==> src/rtl/morse_tx_engine.sv <==
// Morse/serial pattern transmitter: shifts a left-aligned on/off pattern out MSB-first,
// one symbol per DIV clocks, with start/busy/done handshake, abort and auto-repeat.
module morse_tx_engine #(
  parameter int PAT_W   = 14,
  parameter int DIV     = 25_000_000,
  parameter int GAP_SYM = 3,
  parameter int LEN_W   = $clog2(PAT_W + 1)
) (
  input  logic             clock,
  input  logic             reset,
  input  logic             start,
  input  logic [PAT_W-1:0] pattern,
  input  logic [LEN_W-1:0] len,
  input  logic             repeat_en,
  input  logic             abort,
  output logic             out,
  output logic             busy,
  output logic             done
);

  localparam int TMR_W = $clog2(DIV);
  localparam int GAP_W = $clog2(GAP_SYM + 1);

  localparam logic [TMR_W-1:0] TMR_ZERO   = TMR_W'(0);
  localparam logic [TMR_W-1:0] TMR_ONE    = TMR_W'(1);
  localparam logic [TMR_W-1:0] TMR_RELOAD = TMR_W'(DIV - 1);
  localparam logic [LEN_W-1:0] LEN_ZERO   = LEN_W'(0);
  localparam logic [LEN_W-1:0] LEN_ONE    = LEN_W'(1);
  localparam logic [LEN_W-1:0] LEN_MAX    = LEN_W'(PAT_W);
  localparam logic [GAP_W-1:0] GAP_ZERO   = GAP_W'(0);
  localparam logic [GAP_W-1:0] GAP_ONE    = GAP_W'(1);
  localparam logic [GAP_W-1:0] GAP_RELOAD = GAP_W'(GAP_SYM);
  localparam logic [PAT_W-1:0] PAT_ZERO   = PAT_W'(0);

  typedef enum logic [1:0] {
    ST_IDLE = 2'd0,
    ST_SEND = 2'd1,
    ST_GAP  = 2'd2
  } state_t;

  // A requested length beyond the register width sends the whole register.
  function automatic logic [LEN_W-1:0] clamp_len(input logic [LEN_W-1:0] req_len);
    if (req_len > LEN_MAX) begin
      clamp_len = LEN_MAX;
    end else begin
      clamp_len = req_len;
    end
  endfunction

  state_t             state_r,   state_s;
  logic [TMR_W-1:0]   timer_r,   timer_s;
  logic [PAT_W-1:0]   shift_r,   shift_s;
  logic [PAT_W-1:0]   pat_r,     pat_s;
  logic [LEN_W-1:0]   len_r,     len_s;
  logic               rep_r,     rep_s;
  logic [LEN_W-1:0]   sym_cnt_r, sym_cnt_s;
  logic [GAP_W-1:0]   gap_cnt_r, gap_cnt_s;
  logic               out_r,     out_s;
  logic               busy_r,    busy_s;
  logic               done_r,    done_s;
  logic               tick_s;

  // Next-state, datapath and output decode for the IDLE/SEND/GAP machine.
  always_comb begin
    state_s   = state_r;
    timer_s   = timer_r;
    shift_s   = shift_r;
    pat_s     = pat_r;
    len_s     = len_r;
    rep_s     = rep_r;
    sym_cnt_s = sym_cnt_r;
    gap_cnt_s = gap_cnt_r;
    done_s    = 1'b0;
    tick_s    = (timer_r == TMR_ZERO);

    if (abort) begin
      state_s = ST_IDLE;
      timer_s = TMR_ZERO;
    end else begin
      case (state_r)
        ST_IDLE: begin
          if (start && (len != LEN_ZERO)) begin
            pat_s     = pattern;
            len_s     = clamp_len(len);
            rep_s     = repeat_en;
            shift_s   = pattern;
            sym_cnt_s = clamp_len(len);
            timer_s   = TMR_RELOAD;
            state_s   = ST_SEND;
          end else begin
            state_s = ST_IDLE;
          end
        end
        ST_SEND: begin
          if (tick_s) begin
            timer_s   = TMR_RELOAD;
            shift_s   = {shift_r[PAT_W-2:0], 1'b0};
            sym_cnt_s = sym_cnt_r - LEN_ONE;
            if (sym_cnt_r == LEN_ONE) begin
              if (rep_r) begin
                gap_cnt_s = GAP_RELOAD;
                state_s   = ST_GAP;
              end else begin
                timer_s = TMR_ZERO;
                done_s  = 1'b1;
                state_s = ST_IDLE;
              end
            end else begin
              state_s = ST_SEND;
            end
          end else begin
            timer_s = timer_r - TMR_ONE;
          end
        end
        ST_GAP: begin
          if (tick_s) begin
            timer_s   = TMR_RELOAD;
            gap_cnt_s = gap_cnt_r - GAP_ONE;
            if (gap_cnt_r == GAP_ONE) begin
              shift_s   = pat_r;
              sym_cnt_s = len_r;
              state_s   = ST_SEND;
            end else begin
              state_s = ST_GAP;
            end
          end else begin
            timer_s = timer_r - TMR_ONE;
          end
        end
        default: begin
          state_s = ST_IDLE;
          timer_s = TMR_ZERO;
        end
      endcase
    end

    // Outputs are decoded from the next state so they register alongside it.
    if (state_s == ST_SEND) begin
      out_s = shift_s[PAT_W-1];
    end else begin
      out_s = 1'b0;
    end
    if (state_s != ST_IDLE) begin
      busy_s = 1'b1;
    end else begin
      busy_s = 1'b0;
    end
  end

  // State, datapath and output registers with synchronous reset.
  always_ff @(posedge clock) begin
    if (reset) begin
      state_r   <= ST_IDLE;
      timer_r   <= TMR_ZERO;
      shift_r   <= PAT_ZERO;
      pat_r     <= PAT_ZERO;
      len_r     <= LEN_ZERO;
      rep_r     <= 1'b0;
      sym_cnt_r <= LEN_ZERO;
      gap_cnt_r <= GAP_ZERO;
      out_r     <= 1'b0;
      busy_r    <= 1'b0;
      done_r    <= 1'b0;
    end else begin
      state_r   <= state_s;
      timer_r   <= timer_s;
      shift_r   <= shift_s;
      pat_r     <= pat_s;
      len_r     <= len_s;
      rep_r     <= rep_s;
      sym_cnt_r <= sym_cnt_s;
      gap_cnt_r <= gap_cnt_s;
      out_r     <= out_s;
      busy_r    <= busy_s;
      done_r    <= done_s;
    end
  end

  assign out  = out_r;
  assign busy = busy_r;
  assign done = done_r;

endmodule
==> config.mk <==
export PLATFORM = ihp-sg13g2
export DESIGN_NAME = morse_tx_engine
export DESIGN_NICKNAME = d
export VERILOG_FILES = /design/src/rtl/morse_tx_engine.sv
export SDC_FILE = /design/constraint.sdc
export NUM_CORES = 1
export LEC_CHECK = 0
export BUFFER_PORTS_ARGS = -buffer_cell sg13g2_buf_2
export CORE_MARGIN = 22
export CORE_UTILIZATION = 55
export CTS_CLUSTER_DIAMETER = 50
export DETAILED_ROUTE_END_ITERATION = 16
export PLACE_DENSITY = 0.75
export SYNTH_ARGS = -nofsm -noshare
export SYNTH_HDL_FRONTEND = slang
export SYNTH_SLANG_ARGS = --single-unit
==> constraint.sdc <==
create_clock -name clock -period 1.9 [get_ports clock]
set_input_delay 0.285 -clock clock [delete_from_list [all_inputs] [get_ports clock]]
set_output_delay 0.285 -clock clock [all_outputs]
set_load 0.1 [all_outputs]
==> results.cfg, run 1 <==
[status]
status = finished with violations
violations = fanout limit

[grt]
grt_max_degree = 17
grt-ovfl-total = 0
grt_pass1_vias = 3623
antenna_found_initial = 0
grt_usage = 0.0796
grt_pass1_wl_microns = 23400

[sta]
setup_viol = 0
fin_skew_ns = 0.00660
setup_tns_ns = 0
period_needed_ns = 1.66
max_freq_mhz = 604
worstMarginPinSlew_ns = 0.414
drv_fanout = 1
hold_viol_final = 0
relSlewSlack = 0.835
fin_crit_sh = 0.872
grt_setup_unrepaired = no
setup_ws_ns = 0.244
slew_violations = 0

[setup_path]
timing.rr.end = timer_r[19]
cp.required_ns = 2.08
r2r_cells = 7
crit_path_max_fanout = 8
cp-start-kind = register
arrival_ns = 1.84
crit_path_end_kind = register
critical_path_class = register to register
regToRegStartpoint = timer_r[19]
rrSetupSlack_ns = 0.24

[pwr]
pwr-share-clk = 0.305
swShare = 0.203
ir_drop_uv = 6040
pwr_density_cell_mw_per_mm2 = 418
switchingPower_mw = 0.723
pwr-share-comb = 0.110
p_leak_nw = 320
p_seq_frac = 0.585
p_int_mw = 2.83
report.power.total_mw = 3.55

[placement]
pre_cts_ws_ns = 0.272
port_buffers = 25
dp_cells = 570
hpwl_microns = 11000
place_congestion = 0.494

[synth]
synth_seq_cells = 69
syn_area_sq_mm = 0.00736
ys_seq_area_frac = 0.459
syn_area_per_cell_sq_um = 15.4
syn_inst = 478
ys.flop_type = dfrbpq_1
yosys_warnings = 1
synth_cell_type_count = 33
synth_top_area_frac = 0.459
synth_commonest_cells = dfrbpq_1 (69), nand2_1 (55), a21oi_1 (36)
ys_top_cells_by_area = dfrbpq_1 (46%), nand2_1 (5.4%), a221oi_1 (4.7%)
yosysTopAreaCell = dfrbpq_1
synth.most_common_cell = dfrbpq_1

[drt]
drt_iter0_markers = 208
viasPerCell = 6.41
drc = 0
routedWlPerCell_microns = 24.5
drt-pass1-iter-count = 4
route.antenna.remaining_nets = 0
via_count = 3835
wl_microns = 14700

[run]
maxCapViolCount = 0

[clock_tree]
clkSinkCount = 69
clock_latency_ns = 0.34
cts_max_path_buffers = 2
hold_buffers = 0
clk_pin_slew_ns = 0.03
numCtsBuffers = 17
cts_setup_buffers = 0
cts_resized = 0
cts_root_buffer = buf_4
cts_tree = built
h-tree-depth = 4

[layout]
layout-drive-gt1-share = 0.0970
fin_nets = 612
layout.cells.non_filler = 598
antenna_cells = 0
fin_util = 0.651
syn2layout_area_growth_pct = 15.6

[worst_hold_path]
hp-class = input port to register
hold_end = rep_r
whs_path_depth = 3
hp-start = repeat_en

[floorplanning]
die_w_microns = 160
io_pins = 26
start_util = 0.563
dieHeight_microns = 160
taps = 0
dieArea_sq_mm = 0.0255
coreArea_sq_mm = 0.0131
num_rows = 30
layout make-up:
type | instances | area (sq um)
fill | 683 | 4560
inverter | 11 | 59.9
clock inverter | 11 | 59.9
tie | 69 | 501
clock buffer | 17 | 392
multi-input combinational | 354 | 3570
sequential | 69 | 3380
timing repair buffer | 67 | 541
critical path, stage by stage (launching register included):
cell	delay, ns
dfrbpq_1	0.22
nor4_2	0.20
buf_1	0.16
and4_1	0.23
nand3_1	0.12
a21o_1	0.24
buf_2	0.16
a221oi_1	0.17
how the worst max path moves through the flow:
stage / to / cells past startpoint / slack [ns] / startpoint
2_1_floorplan: out / 6 / 0.51 / timer_r[19]
3_3_place_gp: gap_cnt_r[1] / 6 / 0.31 / state_r[0]
3_5_place_dp: gap_cnt_r[1] / 6 / 0.27 / state_r[0]
4_1_cts: timer_r[19] / 7 / 0.25 / timer_r[19]
5_1_grt: timer_r[19] / 7 / 0.15 / timer_r[19]
6_report: timer_r[19] / 7 / 0.24 / timer_r[19]
flip-flops by register name (all words and copies together) (netlist names):
| name | cells |
|---|---|
| shift_r | 14 |
| busy | 1 |
| gap_cnt_r | 2 |
| done | 1 |
| pat_r | 14 |
| len_r | 4 |
| sym_cnt_r | 4 |
| rep_r | 1 |
| timer_r | 25 |
| state_r | 2 |
| out | 1 |
logic make-up (layout without fill, tap and decap cells):
family | count (synthesis) | count (layout) | synth area share
muxes | 4 | 4 | 0.00986
xor gates and xnor gates | 5 | 5 | 0.00986
DFF | 69 | 69 | 0.459
and+or+nand+nor | 207 | 207 | 0.260
other | 1 | 69 | 0.000986
AOI/OAI and AO/OA | 138 | 138 | 0.205
buffers and inverters | 54 | 106 | 0.0545
power groups by stage:
stage,Clock (mW),Sequential (mW),Combinational (mW)
3_5_place_dp,0,2.10,0.380
2_1_floorplan,0,2.09,0.279
6_report,1.08,2.08,0.390
5_1_grt,1.16,2.08,0.429
4_1_cts,1.10,2.08,0.382
3_3_place_gp,0,2.10,0.373
placed cells by master (no fill, tap or decap), types with 5 or more instances in the layout:
cell type,count
dfrbpq_1,69
tiehi,69
nand2_1,55
buf_1,37
a21oi_1,36
nor2_1,34
o21ai_1,32
buf_2,30
nand3_1,28
a21o_1,25
a221oi_1,24
inv_1,22
a22oi_1,21
and2_1,18
nor3_1,16
buf_8,16
nand2b_1,8
nor4_2,7
nor4_1,6
nor2b_1,6
nand4_1,6
or4_1,6
or2_1,5
routing by layer:
metal,vias up,routed length [microns],track usage
Metal5,-,2,0
Metal4,2,658,0
Metal3,122,6020,0.114
Metal2,1767,7980,0.218
Metal1,1944,-,-
through the flow:
step,hold WS [ns],cell area [sq um]
final,0.127,8510
after global routing,0.0978,8510
after CTS,0.113,8510
after detailed placement,0.283,8050
after global placement,0.279,8050
after floorplan,0.266,7850
Power figures use the tool's default switching activity.
==> inputs of run 2 (changes only) <==
--- a/config.mk
+++ b/config.mk
@@ -7,10 +7,10 @@
 export LEC_CHECK = 0
 export BUFFER_PORTS_ARGS = -buffer_cell sg13g2_buf_2
 export CORE_MARGIN = 22
-export CORE_UTILIZATION = 55
+export CORE_UTILIZATION = 40
 export CTS_CLUSTER_DIAMETER = 50
 export DETAILED_ROUTE_END_ITERATION = 16
-export PLACE_DENSITY = 0.75
+export PLACE_DENSITY = 0.57
 export SYNTH_ARGS = -nofsm -noshare
 export SYNTH_HDL_FRONTEND = slang
 export SYNTH_SLANG_ARGS = --single-unit
==> run 2 against run 1 <==
Effect of this change:
- the run still ends with fanout limit unresolved
- critical path depth down 1
- clock-buffer cell count unchanged
- final cell count up 0.67%
- global-route usage down 1.5 points
- critical path type unchanged
- worst setup slack worse by 0.030 ns
- sequential share of layout area down 0.11 points
- utilization down 17 points
- sequential power about the same
- fmax down 1.8%
- combinational power about the same
==> results.cfg, run 2 (synthesis gave the netlist of run 1 again) <==
[sta]
grt_setup_unrepaired = no
period_needed_ns = 1.69
setup_ws_ns = 0.214
slew_violations = 0
relSlewSlack = 0.839
holdWs_ns = 0.136
max_freq_mhz = 593
worstMarginPinSlew_ns = 0.404
fin_skew_ns = 0.0121
fin_crit_sh = 0.887
drv_fanout = 1
setup_viol = 0
setup_tns_ns = 0
hold_viol_final = 0

[setup_path]
regToRegStartpoint = timer_r[19]
cp-start-kind = register
crit_family = simple AND/OR/NAND/NOR gates
crit_path_max_fanout = 8
arrival_ns = 1.87
crit_start = timer_r[19]
critical_path_class = register to register
critPathSlowestCell = and4_1
slowest_delay_ns = 0.36
crit_path_end_kind = register
crit_chain = nor4_2 > and4_1 > nand3_1 > a21o_1 > buf_1 > a221oi_1
cp.required_ns = 2.09
path_buf_inv = 1

[run]
maxCapViolCount = 0

[grt]
grt_usage = 0.0649
grt-ovfl-total = 0
antenna_found_initial = 0
grt_pass1_wl_microns = 23900
grt_pass1_vias = 3777
grt_max_degree = 17

[floorplanning]
die_w_microns = 180
dieArea_sq_mm = 0.0323
start_util = 0.411
io_pins = 26
coreArea_sq_mm = 0.0179
taps = 0
num_rows = 35
dieHeight_microns = 180

[clock_tree]
cts_tree = built
cts_root_buffer = buf_4
hold_buffers = 0
cts_resized = 0
cts_max_path_buffers = 2
numCtsBuffers = 17
clk_pin_slew_ns = 0.03
cts_setup_buffers = 0
clock_latency_ns = 0.33
h-tree-depth = 4
clkSinkCount = 69

[placement]
hpwl_microns = 11100
pre_cts_ws_ns = 0.218
port_buffers = 25
place_congestion = 0.484
dp_cells = 574

[layout]
largest_reg_flops = 25
final_cell_mix = dfrbpq_1 (69), tiehi (69), nand2_1 (55), buf_1 (44), a21oi_1 (36)
layout.cells.non_filler = 602
reg_top3 = timer_r: 25 flops, pat_r: 14 flops, shift_r: 14 flops
largest-register = timer_r
fin_nets = 616
layout-drive-gt1-share = 0.0914
antenna_cells = 0
syn2layout_area_growth_pct = 15.9

[worst_hold_path]
hp-start = repeat_en
hp-class = input port to register

[status]
violations = fanout limit
status = finished with violations

[drt]
drt_iter0_markers = 208
drc = 0
drt-pass1-iter-count = 4
wl_microns = 14800
routedWlPerCell_microns = 24.6
route.antenna.remaining_nets = 0
viasPerCell = 6.28
via_count = 3781

[pwr]
pwr_density_cell_mw_per_mm2 = 417
p_leak_nw = 613
ir_drop_uv = 11500
[run 2: cell types whose count changed in the layout (fill, tap and decap cells not counted), sizes merged]
cell,change
buf,+4
[run 2: power by group]
group	total (mW)	internal, mW	switching (mW)
clock network	1.09	0.651	0.439
registers	2.08	2.04	0.0344
logic	0.388	0.137	0.251
[run 2: per-layer routing]
layer / up-vias / wire length (microns) / global-route usage
Metal5: - / 0 / 0
Metal4: 0 / 624 / 0
Metal3: 107 / 6370 / 0.101
Metal2: 1730 / 7790 / 0.166
Metal1: 1944 / - / -
[run 2: worst min-delay path: stages]
cell and delay, ns:
buf_2 0.06, nand2_1 0.03, a21oi_1 0.05
[run 2: final timing paths]
kind	cells after the start	slack [ns]	endpoint
worst max-delay path	6	0.21	timer_r[16]
worst min-delay path	3	0.14	rep_r
worst max register to register	6	0.21	timer_r[16]
worst min register to register	2	0.29	shift_r[4]
[run 2: layout make-up]
| cell class | count | area, sq um |
|---|---|---|
| Tie cell | 69 | 501 |
| Sequential cell | 69 | 3380 |
| Multi-Input combinational cell | 354 | 3570 |
| Clock inverter | 11 | 59.9 |
| Clock buffer | 17 | 392 |
| Inverter | 11 | 59.9 |
| Fill cell | 1099 | 9380 |
| Timing Repair Buffer | 71 | 564 |
[run 2: through the flow]
step                area, sq um   util  power [mW]
finish                     8530  0.476        3.56
global route               8530  0.476        3.70
CTS                        8530  0.476        3.59
detailed placement         8080  0.451        2.48
global placement           8080  0.451        2.48
floorplan                  7850      -        2.37
==> inputs of run 3 (changes only) <==
--- a/config.mk
+++ b/config.mk
@@ -7,10 +7,10 @@
 export LEC_CHECK = 0
 export BUFFER_PORTS_ARGS = -buffer_cell sg13g2_buf_2
 export CORE_MARGIN = 22
-export CORE_UTILIZATION = 40
+export CORE_UTILIZATION = 25
 export CTS_CLUSTER_DIAMETER = 50
 export DETAILED_ROUTE_END_ITERATION = 16
-export PLACE_DENSITY = 0.57
+export PLACE_DENSITY = 0.4
 export SYNTH_ARGS = -nofsm -noshare
 export SYNTH_HDL_FRONTEND = slang
 export SYNTH_SLANG_ARGS = --single-unit
==> run 3 against run 2 <==
Effect of this change:
- the run still ends with fanout limit unresolved
- critical endpoint is now shift_r[3]
- highest routed layer unchanged
- largest cell class unchanged
- flip-flop and latch count is the same
- first-iteration DRC count shrank 18%
- wire length grew 14%
==> results.cfg, run 3 (synthesis gave the netlist of run 1 again) <==
[floorplanning]
taps = 0
num_rows = 45
start_util = 0.253
dieHeight_microns = 216
die_w_microns = 216
coreArea_sq_mm = 0.0291
dieArea_sq_mm = 0.0465
io_pins = 26

[setup_path]
arrival_ns = 1.95
cp.required_ns = 2.06
critPathMostFrequentCell = buf_1
crit_path_end_kind = register
crit_path_max_fanout = 8
critPathSlowestCell = nand4_1
path_buf_inv = 2
crit_family = simple AND/OR/NAND/NOR gates
cp-start-kind = register
crit_chain = nor4_2 > nand4_1 > nor2_2 > buf_1 > buf_1 > a22oi_1 > o21ai_1
slowest_delay_ns = 0.40
critical_path_class = register to register

[layout]
reg_top3 = timer_r: 25 flops, pat_r: 14 flops, shift_r: 14 flops
layout-drive-gt1-share = 0.0959
antenna_cells = 0
fin_util = 0.306
fin_nets = 619
syn2layout_area_growth_pct = 21.2
largest-register = timer_r
fillers = 1985
final_cell_mix = dfrbpq_1 (69), tiehi (69), nand2_1 (55), buf_1 (44), a21oi_1 (36)
largest_reg_flops = 25

[clock_tree]
cts_tree = built
hold_buffers = 0
clkSinkCount = 69
cts_resized = 0
numCtsBuffers = 17
cts_setup_buffers = 0
cts_root_buffer = buf_8
clock_latency_ns = 0.30
cts_max_path_buffers = 2
clk_pin_slew_ns = 0.03
h-tree-depth = 4

[pwr]
p_leak_nw = 1290
p_int_mw = 3.46
switchingPower_mw = 0.838
ir_drop_uv = 12500
swShare = 0.195
pwr-share-clk = 0.423
p_seq_frac = 0.484
pwr_density_cell_mw_per_mm2 = 482
pwr-share-comb = 0.093

[drt]
drt-metal2-wl_microns = 9070
drc = 0
route.metal3.wl_microns = 7350
via_count = 3710
viasPerCell = 6.13
wl_microns = 16800
drt-pass1-iter-count = 4
routedWlPerCell_microns = 27.7
wl_metal4_microns = 360
drt_iter0_markers = 170
route.antenna.remaining_nets = 0

[sta]
worstMarginPinSlew_ns = 0.420
slew_violations = 0
fin_skew_ns = 0.00467
drv_fanout = 1
setup_ws_ns = 0.115
hold_viol_final = 0
period_needed_ns = 1.78
grt_setup_unrepaired = no
setup_viol = 0
fin_crit_sh = 0.939
relSlewSlack = 0.833
max_freq_mhz = 560
setup_tns_ns = 0

[grt]
grt_usage = 0.0506
antenna_found_initial = 0
grt_pass1_wl_microns = 26000
grt-ovfl-total = 0
grt_max_degree = 17
grt_pass1_vias = 3800

[worst_hold_path]
hp-class = input port to register

[status]
status = finished with violations
violations = fanout limit

[placement]
port_buffers = 25
pre_cts_ws_ns = 0.139
hpwl_microns = 13000
place_congestion = 0.485

[run]
maxCapViolCount = 0
==> run 3: power groups by stage <==
stage | registers, mW | logic [mW] | clock network (mW)
after global routing | 2.09 | 0.447 | 1.92
final | 2.08 | 0.402 | 1.82
after detailed placement | 2.10 | 0.400 | 0
after floorplan | 2.09 | 0.279 | 0
after global placement | 2.10 | 0.398 | 0
after CTS | 2.08 | 0.402 | 1.86
==> run 3: worst paths after layout <==
path                    start          end  slack, ns  cells past startpoint
setup / recovery   timer_r[1]   shift_r[3]       0.12                      7
hold / removal      repeat_en        rep_r       0.16                      3
setup reg to reg   timer_r[1]   shift_r[3]       0.12                      7
hold reg to reg   shift_r[12]  shift_r[12]       0.29                      2
==> run 3: worst reg2reg max path, stage delays in order (launching register included) <==
cell and delay (ns):
dfrbpq_1 0.21, nor4_2 0.26, nand4_1 0.40, nor2_2 0.14, buf_1 0.22, buf_1 0.22, a22oi_1 0.10, o21ai_1 0.10
==> run 3: per-stage QoR <==
step                      std cells  instance area [sq um]  hold WS, ns  total power [mW]
after global routing            605                   8920        0.160              4.45
after floorplan                 546                   7850        0.266              2.37
after detailed placement        577                   8110        0.283              2.50
final                           605                   8920        0.163              4.30
after CTS                       605                   8920        0.147              4.34
after global placement          577                   8110        0.279              2.50
==> run 3: area by class of cell <==
cell class,instances,area [sq um],share of cell area
clock buffer,17,749,0.0840
sequential,69,3380,0.379
clock inverter,11,59.9,0.00671
timing repair buffer,74,597,0.0669
inverter,11,59.9,0.00671
tie,69,501,0.0561
multi-input combinational,354,3570,0.401
==> run 3: layer usage <==
layer   up-vias  track usage  part of all wire
Metal1     1958            -                 -
Metal2     1694        0.127              0.54
Metal3       58       0.0798              0.44
Metal4        0      0.00126             0.021
Metal5        -            0                 0
